--- src/rtl/iter_alu.sv ---
// Sequential ALU: single-cycle base ops plus iterative unsigned multiply/divide
// (one bit per cycle) behind a start/busy/done handshake. All outputs registered.
module iter_alu #(
    parameter int WIDTH = 32,
    parameter int SHW   = $clog2(WIDTH)
) (
    input  logic             clk,
    input  logic             rst_n,
    input  logic             start,
    input  logic [3:0]       ALUopcode,
    input  logic [WIDTH-1:0] rega,
    input  logic [WIDTH-1:0] regb,
    output logic             busy,
    output logic             done,
    output logic [WIDTH-1:0] result,
    output logic [WIDTH-1:0] result_hi,
    output logic             zero,
    output logic             sign,
    output logic             ovf
);

    typedef enum logic [1:0] {
        S_IDLE,
        S_CALC,
        S_DONE
    } state_e;

    typedef enum logic [3:0] {
        OP_ADD  = 4'b0000,
        OP_SUB  = 4'b0001,
        OP_SLL  = 4'b0010,
        OP_OR   = 4'b0011,
        OP_AND  = 4'b0100,
        OP_SLTU = 4'b0101,
        OP_SLT  = 4'b0110,
        OP_SRL  = 4'b0111,
        OP_SRA  = 4'b1000,
        OP_XOR  = 4'b1001,
        OP_NOR  = 4'b1010,
        OP_MULU = 4'b1011,
        OP_DIVU = 4'b1100
    } op_e;

    state_e           state_q, state_d;
    logic [SHW-1:0]   cnt_q, cnt_d;
    logic             div_q, div_d;
    logic [WIDTH-1:0] a_q, a_d;
    logic [WIDTH-1:0] hi_q, hi_d;
    logic [WIDTH-1:0] lo_q, lo_d;
    logic [WIDTH-1:0] res_q, res_d;
    logic [WIDTH-1:0] res_hi_q, res_hi_d;
    logic             zero_q, zero_d;
    logic             sign_q, sign_d;
    logic             ovf_q, ovf_d;
    logic             done_q, done_d;
    logic             busy_q, busy_d;

    logic [WIDTH-1:0] add_res, sub_res;
    logic [SHW-1:0]   shamt;
    logic [WIDTH-1:0] alu_res;
    logic             alu_ovf;

    logic [WIDTH:0]   mul_sum;
    logic [WIDTH:0]   div_sh;
    logic [WIDTH:0]   div_diff;
    logic [WIDTH-1:0] step_hi, step_lo;

    assign add_res = rega + regb;
    assign sub_res = rega - regb;
    assign shamt   = rega[SHW-1:0];

    always_comb begin
        alu_res = '0;
        alu_ovf = 1'b0;
        case (ALUopcode)
            OP_ADD: begin
                alu_res = add_res;
                alu_ovf = (rega[WIDTH-1] == regb[WIDTH-1]) && (add_res[WIDTH-1] != rega[WIDTH-1]);
            end
            OP_SUB: begin
                alu_res = sub_res;
                alu_ovf = (rega[WIDTH-1] != regb[WIDTH-1]) && (sub_res[WIDTH-1] != rega[WIDTH-1]);
            end
            OP_SLL:  alu_res = regb << shamt;
            OP_OR:   alu_res = rega | regb;
            OP_AND:  alu_res = rega & regb;
            OP_SLTU: alu_res = {{(WIDTH-1){1'b0}}, (rega < regb)};
            OP_SLT:  alu_res = {{(WIDTH-1){1'b0}}, ($signed(rega) < $signed(regb))};
            OP_SRL:  alu_res = regb >> shamt;
            OP_SRA:  alu_res = $unsigned($signed(regb) >>> shamt);
            OP_XOR:  alu_res = rega ^ regb;
            OP_NOR:  alu_res = ~(rega | regb);
            default: begin
                alu_res = '0;
                alu_ovf = 1'b0;
            end
        endcase
    end

    // MULU: {hi,lo} starts as {0,B}; conditional add of A into hi, then shift right.
    // DIVU: lo starts as A and collects quotient bits; hi is the partial remainder.
    always_comb begin
        mul_sum  = {1'b0, hi_q} + {1'b0, (lo_q[0] ? a_q : '0)};
        div_sh   = {hi_q, lo_q[WIDTH-1]};
        div_diff = div_sh - {1'b0, a_q};
        if (div_q) begin
            if (!div_diff[WIDTH]) begin
                step_hi = div_diff[WIDTH-1:0];
                step_lo = {lo_q[WIDTH-2:0], 1'b1};
            end else begin
                step_hi = div_sh[WIDTH-1:0];
                step_lo = {lo_q[WIDTH-2:0], 1'b0};
            end
        end else begin
            step_hi = mul_sum[WIDTH:1];
            step_lo = {mul_sum[0], lo_q[WIDTH-1:1]};
        end
    end

    always_comb begin
        state_d  = state_q;
        cnt_d    = cnt_q;
        div_d    = div_q;
        a_d      = a_q;
        hi_d     = hi_q;
        lo_d     = lo_q;
        res_d    = res_q;
        res_hi_d = res_hi_q;
        ovf_d    = ovf_q;
        done_d   = 1'b0;
        case (state_q)
            S_IDLE: begin
                if (start) begin
                    if (ALUopcode == OP_MULU) begin
                        state_d = S_CALC;
                        cnt_d   = '0;
                        div_d   = 1'b0;
                        a_d     = rega;
                        hi_d    = '0;
                        lo_d    = regb;
                    end else if (ALUopcode == OP_DIVU) begin
                        state_d = S_CALC;
                        cnt_d   = '0;
                        div_d   = 1'b1;
                        a_d     = regb;
                        hi_d    = '0;
                        lo_d    = rega;
                    end else begin
                        state_d  = S_DONE;
                        done_d   = 1'b1;
                        res_d    = alu_res;
                        res_hi_d = '0;
                        ovf_d    = alu_ovf;
                    end
                end
            end
            S_CALC: begin
                hi_d  = step_hi;
                lo_d  = step_lo;
                cnt_d = cnt_q + SHW'(1);
                if (cnt_q == SHW'(WIDTH - 1)) begin
                    state_d  = S_DONE;
                    done_d   = 1'b1;
                    res_d    = step_lo;
                    res_hi_d = step_hi;
                    ovf_d    = 1'b0;
                end
            end
            S_DONE:  state_d = S_IDLE;
            default: state_d = S_IDLE;
        endcase
        zero_d = zero_q;
        sign_d = sign_q;
        if (done_d) begin
            zero_d = (res_d == '0);
            sign_d = res_d[WIDTH-1];
        end
        busy_d = (state_d != S_IDLE);
    end

    always_ff @(posedge clk or negedge rst_n) begin
        if (!rst_n) begin
            state_q  <= S_IDLE;
            cnt_q    <= '0;
            div_q    <= 1'b0;
            a_q      <= '0;
            hi_q     <= '0;
            lo_q     <= '0;
            res_q    <= '0;
            res_hi_q <= '0;
            zero_q   <= 1'b0;
            sign_q   <= 1'b0;
            ovf_q    <= 1'b0;
            done_q   <= 1'b0;
            busy_q   <= 1'b0;
        end else begin
            state_q  <= state_d;
            cnt_q    <= cnt_d;
            div_q    <= div_d;
            a_q      <= a_d;
            hi_q     <= hi_d;
            lo_q     <= lo_d;
            res_q    <= res_d;
            res_hi_q <= res_hi_d;
            zero_q   <= zero_d;
            sign_q   <= sign_d;
            ovf_q    <= ovf_d;
            done_q   <= done_d;
            busy_q   <= busy_d;
        end
    end

    assign busy      = busy_q;
    assign done      = done_q;
    assign result    = res_q;
    assign result_hi = res_hi_q;
    assign zero      = zero_q;
    assign sign      = sign_q;
    assign ovf       = ovf_q;

endmodule

--- config.mk ---
export PLATFORM = asap7
export DESIGN_NAME = iter_alu
export DESIGN_NICKNAME = d
export VERILOG_FILES = /design/src/rtl/iter_alu.sv
export SDC_FILE = /design/constraint.sdc
export NUM_CORES = 1
export LEC_CHECK = 0
export BUFFER_PORTS_ARGS = -buffer_cell BUFx2_ASAP7_75t_R
export CAP_MARGIN = 10
export CORE_ASPECT_RATIO = 0.75
export CORE_MARGIN = 0.75
export CORE_UTILIZATION = 40
export CORNER = WC
export CTS_CLUSTER_DIAMETER = 20
export DETAILED_ROUTE_END_ITERATION = 6
export GPL_TIMING_DRIVEN = 1
export PLACE_DENSITY = 0.64
export SYNTH_ARGS = -nofsm -noshare
export SYNTH_HDL_FRONTEND = slang
export SYNTH_SLANG_ARGS = --single-unit
--- constraint.sdc ---
# times in ps, capacitances in fF
create_clock -name clk -period 1185 [get_ports clk]
set_input_delay 177.75 -clock clk [delete_from_list [all_inputs] [get_ports clk]]
set_output_delay 177.75 -clock clk [all_outputs]
set_load 1 [all_outputs]
==> impl_metrics.ini, run 1 <==
[placed_design]
port_buffers = 139
gp_congestion = 0.712
dp_hpwl_um = 10600

[worst_setup_path]
startpoint_type = primary input
r2r_slack_ps = 224
arrival_ps = 1125
end_kind = flip-flop
crit_type = in -> reg
cp_max_fo = 22
reg2reg_from = a_q[0]
worstReg2RegEnd = zero
cp_data_required_time_ps = 1266
ff2ff_path_depth = 14

[yosys]
seq_area_frac_synth = 0.174
async_reset_ff_frac = 1.00
avgSynthCellArea_um2 = 0.116
syn-cell-area_um2 = 375
synthTopCellsByArea = DFFASRHQNx1, AO21x1, XNOR2x2
yosys_most_used_dff = DFFASRHQNx1
synth.distinct_cells = 45
synth-warning-count = 1
ys_ff_latch = 172
yosysTopAreaCellShare = 0.174
synth_commonest_cells = INVx1, BUFx2, AO21x1
synth_top_area_cell = DFFASRHQNx1
synthCells = 3233
synth.most_common_cell = INVx1

[cells_and_area]
antenna_cells = 0
multi_input_area_um2 = 275
syn_to_final_growth_pct = 4.43
register_area_um2 = 65.2
fillerInstances = 5022
final_nets = 3413
drive_gt1_frac = 0.418

[routing]
drt_pre_antenna_iters = 5
viasPerCell = 9.46
wl_um = 13300
wl_per_cell_um = 3.71
drc = 0
vias = 34018
drtIter0Drc = 1016
ant_nets = 0

[outcome]
status = finished clean

[cts]
clock_latency_ps = 126
htreeDepth = 4
cts_tree = built
root_buffer = BUFx8
cts_buffers = 17
cts_buffer_depth = 2
path_clk_slew_ps = 20
postCtsSetupRepairBufs = 0
hold_buffers = 0
ctsResizeCount = 0
clock_sinks = 172

[power_and_ir_drop]
powerDensity_nw_per_um2 = 2670
power_w = 0.00105
max-vdd-ir-drop_v = 0.00129
leakagePower_nw = 4310

[timing]
setup-tns-final_ps = 0
clock_skew_ps = 15.8
post-route-period-util = 0.881
fmax_mhz = 958
period_needed_ps = 1044
setup_viol = 0
hold_slack_ps = 57.3
relSlewSlack = 0.0658
slew_violations = 0
tightest_slew_ps = 299
hold_viol_final = 0
rsz0062_at_grt = false

[global_route]
grtUsagem4 = 0.106
grt_usage = 0.149
grtUsagem2 = 0.355
overflow = 0
grtUsagem3 = 0.248
top_usage_layer = M2
grt_pass1_vias = 27749
grt_pass1_wl_um = 18300
grt_max_degree = 83

[floorplanning]
core_area_um2 = 934
dieWidth_um = 36.9
die_h_um = 28.0
die-area_um2 = 1030
num_rows = 98
io_pins = 140
initial_core_util = 0.402

[hold_path]
hold_class = in -> async

[flow_run]
maxCapViolations = 0
[metal layers]
layer / vias up / wire, um
M7: - / 0
M6: 0 / 133
M5: 53 / 315
M4: 359 / 2730
M3: 3342 / 5440
M2: 18689 / 4700
M1: 11575 / -
[through the flow]
step,utilization,cell area [um^2],cells,setup slack (ps)
2_1_floorplan,-,383,3404,104
3_3_place_gp,0.411,384,3564,51.7
3_5_place_dp,0.411,384,3564,44.7
4_1_cts,0.419,392,3596,170
5_1_grt,0.419,392,3596,124
6_report,0.419,392,3596,141
[cell type report]
| class | instances | area share |
|---|---|---|
| clock buffer | 24 | 0.0167 |
| clock inverter | 8 | 0.00316 |
| tap | 246 | 0.0183 |
| sequential | 172 | 0.166 |
| tie | 172 | 0.0192 |
| multi-input combinational | 2474 | 0.703 |
| timing repair buffer | 209 | 0.0407 |
| inverter | 291 | 0.0328 |
[worst max-delay path: stages]
cell and delay [ps]:
BUFx5 51, INVx2 47, AOI21x1 44, OA31x2 75, AOI21x1 42, AO21x1 57
OAI21x1 60, AOI21x1 45, OA21x2 52, MAJx2 51, FAx1 71, NAND2x1 31
AND5x1 64, OA21x2 33, OA21x2 33, OA222x2 53, AND2x2 40, AND4x1 46
AO32x1 36
[report_power, final]
group          switching [W]  internal, W
clock network      0.0000609    0.0000955
registers          0.0000719     0.000171
logic               0.000314     0.000330
total               0.000447     0.000596
[cells in the final DEF, fill, tap and decap left out, types with 34 or more instances in the layout]
cell / instances
INVx1: 285
AND2x2: 252
XNOR2x2: 146
AO22x1: 45
BUFx2: 186
OR3x1: 134
NAND2x1: 258
TIEHIx1: 172
MAJx2: 108
AND3x1: 93
AO21x1: 274
OAI21x1: 62
XOR2x2: 54
NOR2x1: 95
AOI22x1: 34
OA21x2: 190
OA211x2: 197
AND4x1: 43
DFFASRHQNx1: 172
AOI21x1: 84
OR2x2: 79
[cells by family (layout without fill, tap and decap cells)]
logic type,Yosys count,in the layout,share of synthesized area
and+or+nand+nor,1024,1024,0.247
AOI/OAI and AO/OA,1137,1137,0.361
adders and majority gates,113,113,0.0405
other,1,172,0.000117
buffers and inverters,586,532,0.0922
DFF,172,172,0.174
xor gates and xnor gates,200,200,0.0855
[sequential cells by signal, summed over array words and instances, names as in the netlist, 5 cells and up]
register   count
lo_q          32
cnt_q          5
hi_q          32
a_q           32
result        32
result_hi     32
[worst max path at each step]
stage | startpoint | endpoint | slack [ps] | depth (start not counted)
CTS | rega[0] | zero | 170 | 19
floorplan | rega[0] | zero | 104 | 21
global placement | rega[0] | zero | 52 | 19
finish | rega[0] | zero | 141 | 19
global route | rega[0] | zero | 124 | 19
detailed placement | rega[0] | zero | 45 | 19
(Power assumes the default switching activity.)
==> run 2: changes to the inputs <==
PLACE_DENSITY = 0.67   (was 0.64)
SKIP_CTS_REPAIR_TIMING = 1   (was not set)
==> impl_metrics.ini, run 2 (synthesized netlist as in run 1, its figures left out) <==
[outcome]
status = finished clean

[worst_setup_path]
end_kind = flip-flop
crit_type = in -> reg
cp_data_required_time_ps = 1267
crit_path_cell_trace = BUFx2 > XOR2x2 > NOR2x1 > INVx1 > OR4x1 > AO21x1 > OAI21x1 > AOI21x1 > OA21x2 > MAJx2 > FAx1 > NAND2x1 > AND5x1 > OA21x2 > OA21x2 > OA222x2 > AND2x2 > AND4x1 > AO32x1
r2r_slack_ps = 220
startpoint_type = primary input
ff2ff_path_depth = 15
reg2reg_from = a_q[0]
cpPeakStageDelay_ps = 74
cp_max_fo = 10
crit_top_cell = OA21x2
worstReg2RegEnd = hi_q[28]
arrival_ps = 1105
slowest_stage = XOR2x2

[global_route]
grtUsagem3 = 0.249
grtUsagem2 = 0.351
grt_usage = 0.150
grt_pass1_wl_um = 18400
grt_pass1_vias = 28015
top_usage_layer = M2
overflow = 0
grtUsagem4 = 0.103
grt_max_degree = 74

[cells_and_area]
fillerInstances = 4917
final_nets = 3415
drive_gt1_frac = 0.418
final_util = 0.419
register_area_um2 = 65.2
multi_input_area_um2 = 275
final_cell_mix = INVx1, AO21x1, NAND2x1
antenna_cells = 0
syn_to_final_growth_pct = 4.39
layout_commonest_cell = INVx1

[placed_design]
port_buffers = 139
dp_hpwl_um = 10600
gp_congestion = 0.735

[timing]
hold_viol_final = 0
tightest_slew_ps = 277
slew_violations = 0
relSlewSlack = 0.133
setup-tns-final_ps = 0
hold_slack_ps = 64.6
clock_skew_ps = 14.2
setup_viol = 0
period_needed_ps = 1023
fmax_mhz = 978
rsz0062_at_grt = false
post-route-period-util = 0.863

[cts]
cts_tree = built
clock_latency_ps = 126
clock_sinks = 172
cts_buffer_depth = 2
htreeDepth = 4
root_buffer = BUFx8
cts_buffers = 17
path_clk_slew_ps = 20

[routing]
drt_pre_antenna_iters = 5
vias = 34624
wl_per_cell_um = 3.72
viasPerCell = 9.63
ant_nets = 0
wl_um = 13400
drtIter0Drc = 1128
drc = 0

[floorplanning]
core_area_um2 = 934
die-area_um2 = 1030
die_h_um = 28.0
num_rows = 98
initial_core_util = 0.402
dieWidth_um = 36.9
io_pins = 140

[flow_run]
maxCapViolations = 0

[power_and_ir_drop]
max-vdd-ir-drop_v = 0.00139
powerDensity_nw_per_um2 = 2660
leakagePower_nw = 4300

[hold_path]
hold_class = in -> async
==> run 2: cell types whose count changed in the layout (fill, tap and decap cells not counted) <==
cell / change
BUFx2: +3
BUFx3: -3
BUFx10: -2
BUFx8: -2
INVx4: +2
BUFx5: +1
BUFx6f: +1
CKINVDCx6p67: +1
INVx3: +1
INVx5: -1
INVx6: -1
==> run 2: power by group <==
part           leakage (nW)  switching, W  total [W]  internal [W]
logic                  3780      0.000317   0.000652      0.000331
registers               375     0.0000702   0.000242      0.000171
clock network           142     0.0000611   0.000147     0.0000861
==> run 2: metal layers <==
layer | routed length (um) | part of all wire
M2 | 4430 | 0.33
M7 | 36 | 0.0027
M3 | 5460 | 0.41
M4 | 2880 | 0.21
M6 | 145 | 0.011
M5 | 440 | 0.033
==> run 2: metrics by stage <==
| stage | setup WS [ps] | instance area (um^2) | total power, W | cells |
|---|---|---|---|---|
| after CTS | 195 | 392 | 0.00103 | 3596 |
| after detailed placement | 65.2 | 384 | 0.000884 | 3566 |
| final | 162 | 392 | 0.00104 | 3596 |
| after global routing | 155 | 392 | 0.00107 | 3596 |
| after global placement | 66.2 | 384 | 0.000880 | 3566 |
| after floorplan | 104 | 383 | 0.000799 | 3404 |
==> run 2: final cells by class <==
class,instances,share of cell area
clock buffers,20,0.0148
clock inverters,10,0.00413
inverters,291,0.0328
multi-input cells,2474,0.703
flip-flops and latches,172,0.166
well taps,246,0.0183
tie cells,172,0.0192
repair buffers,211,0.0412
==> run 2: how the worst max path moves through the flow <==
stage                     startpoint  endpoint  slack (ps)  depth (start not counted)
after floorplan              rega[0]      zero         104                         21
after global placement      regb[11]      zero          66                         19
after detailed placement     regb[2]      zero          65                         19
after CTS                   regb[11]      zero         195                         19
after global routing         regb[2]      zero         155                         19
final                       regb[11]      zero         162                         19
==> run 2: critical path, delay by kind of cell <==
family / cells / cell delay (ps)
xor+xnor: 1 / 74
compound gates: 8 / 370
simple gates: 6 / 282
buf+inv: 2 / 73
fa+ha+maj: 2 / 122
==> run 3: changes to the inputs <==
CORE_UTILIZATION = 64   (was 40)
PLACE_DENSITY = 0.94   (was 0.67)
==> impl_metrics.ini, run 3 (synthesized netlist as in run 1, its figures left out) <==
[outcome]
status = finished clean

[cells_and_area]
drive_gt1_frac = 0.415
layout_commonest_cell = INVx1
final_cell_mix = INVx1, AO21x1, NAND2x1
final_nets = 3398
syn_to_final_growth_pct = 3.71
antenna_cells = 0
fillerInstances = 2807

[timing]
post-route-period-util = 0.867
tightest_slew_ps = 273
setup-tns-final_ps = 0
hold_viol_final = 0
clock_skew_ps = 14.7
setup_slack_ps = 157
period_needed_ps = 1028
rsz0062_at_grt = false
fmax_mhz = 973
slew_violations = 0
relSlewSlack = 0.145
setup_viol = 0

[power_and_ir_drop]
powerDensity_nw_per_um2 = 2680
leakagePower_nw = 4280
power_w = 0.00104
max-vdd-ir-drop_v = 0.00195

[routing]
vias = 34783
drt_pre_antenna_iters = 5
wl_um = 11900
viasPerCell = 9.86
ant_nets = 0
wl_per_cell_um = 3.37
drtIter0Drc = 1188
drc = 0

[cts]
path_clk_slew_ps = 22
clock_latency_ps = 123
clock_sinks = 172
htreeDepth = 4
cts_buffer_depth = 2
cts_tree = built
cts_buffers = 17
root_buffer = BUFx8

[global_route]
grtUsagem4 = 0.171
top_usage_layer = M2
grtUsagem2 = 0.454
grt_pass1_wl_um = 16900
grt_usage = 0.208
grtUsagem3 = 0.356
overflow = 0
grt_max_degree = 87
grt_pass1_vias = 28570

[placed_design]
gp_congestion = 0.766
dp_hpwl_um = 9220
port_buffers = 139
pre_cts_ws_ps = 77.3

[worst_setup_path]
cp_data_required_time_ps = 1260
crit_start = rega[0]
ff2ff_path_depth = 14
startpoint_type = primary input
cp_max_fo = 36
arrival_ps = 1103
crit_type = in -> reg
reg2reg_from = a_q[0]
end_kind = flip-flop

[floorplanning]
initial_core_util = 0.646
core_area_um2 = 580
io_pins = 140
num_rows = 77
dieWidth_um = 29.5
die-area_um2 = 662
die_h_um = 22.5

[flow_run]
maxCapViolations = 0

[hold_path]
hold_class = in -> async
run 3: final cells by class:
class	count	area [um^2]	share of cell area
inverter	291	12.9	0.0330
sequential	172	65.2	0.168
multi-input combinational	2474	275	0.708
clock inverter	13	2.14	0.00551
clock buffer	19	5.58	0.0144
timing repair buffer	194	14.8	0.0381
tie	172	7.52	0.0193
tap	193	5.63	0.0145
run 3: per-stage QoR:
step / hold WS, ps / std cells / util / area (um^2)
after floorplan: 79.9 / 3404 / - / 383
after global placement: 82.0 / 3496 / 0.657 / 381
after detailed placement: 84.2 / 3496 / 0.657 / 381
after CTS: 75.0 / 3528 / 0.670 / 389
after global routing: 71.9 / 3528 / 0.670 / 389
final: 73.1 / 3528 / 0.670 / 389
run 3: where the power goes:
| group | total, W | leakage, nW | internal (W) | switching (W) |
|---|---|---|---|---|
| clock | 0.000151 | 148 | 0.0000856 | 0.0000651 |
| combinational | 0.000647 | 3760 | 0.000329 | 0.000314 |
| sequential | 0.000244 | 375 | 0.000171 | 0.0000725 |
run 3: worst paths after layout:
kind	slack (ps)	to
setup / recovery	157	zero
hold / removal	73	hi_q[9]
setup reg to reg	232	zero
hold reg to reg	84	result_hi[28]
max in group asynchronous	886	lo_q[8]
min in group clk	84	result_hi[28]
run 3: layer usage:
| metal | vias up | routed length [um] |
|---|---|---|
| M1 | 11545 | - |
| M2 | 17578 | 3100 |
| M3 | 4627 | 4820 |
| M4 | 848 | 3180 |
| M5 | 181 | 588 |
| M6 | 4 | 218 |
| M7 | - | 2 |
run 3: worst max-delay path, stage by stage:
cell,delay (ps)
BUFx5,55
INVx2,26
AOI21x1,39
OA31x2,78
OAI21x1,38
AO21x1,62
OAI21x1,56
AOI21x1,41
OA21x2,50
MAJx2,52
FAx1,75
NAND2x1,31
AND5x1,64
OA21x2,33
OA21x2,33
OA222x2,57
AND2x2,39
AND4x1,46
AO32x1,36
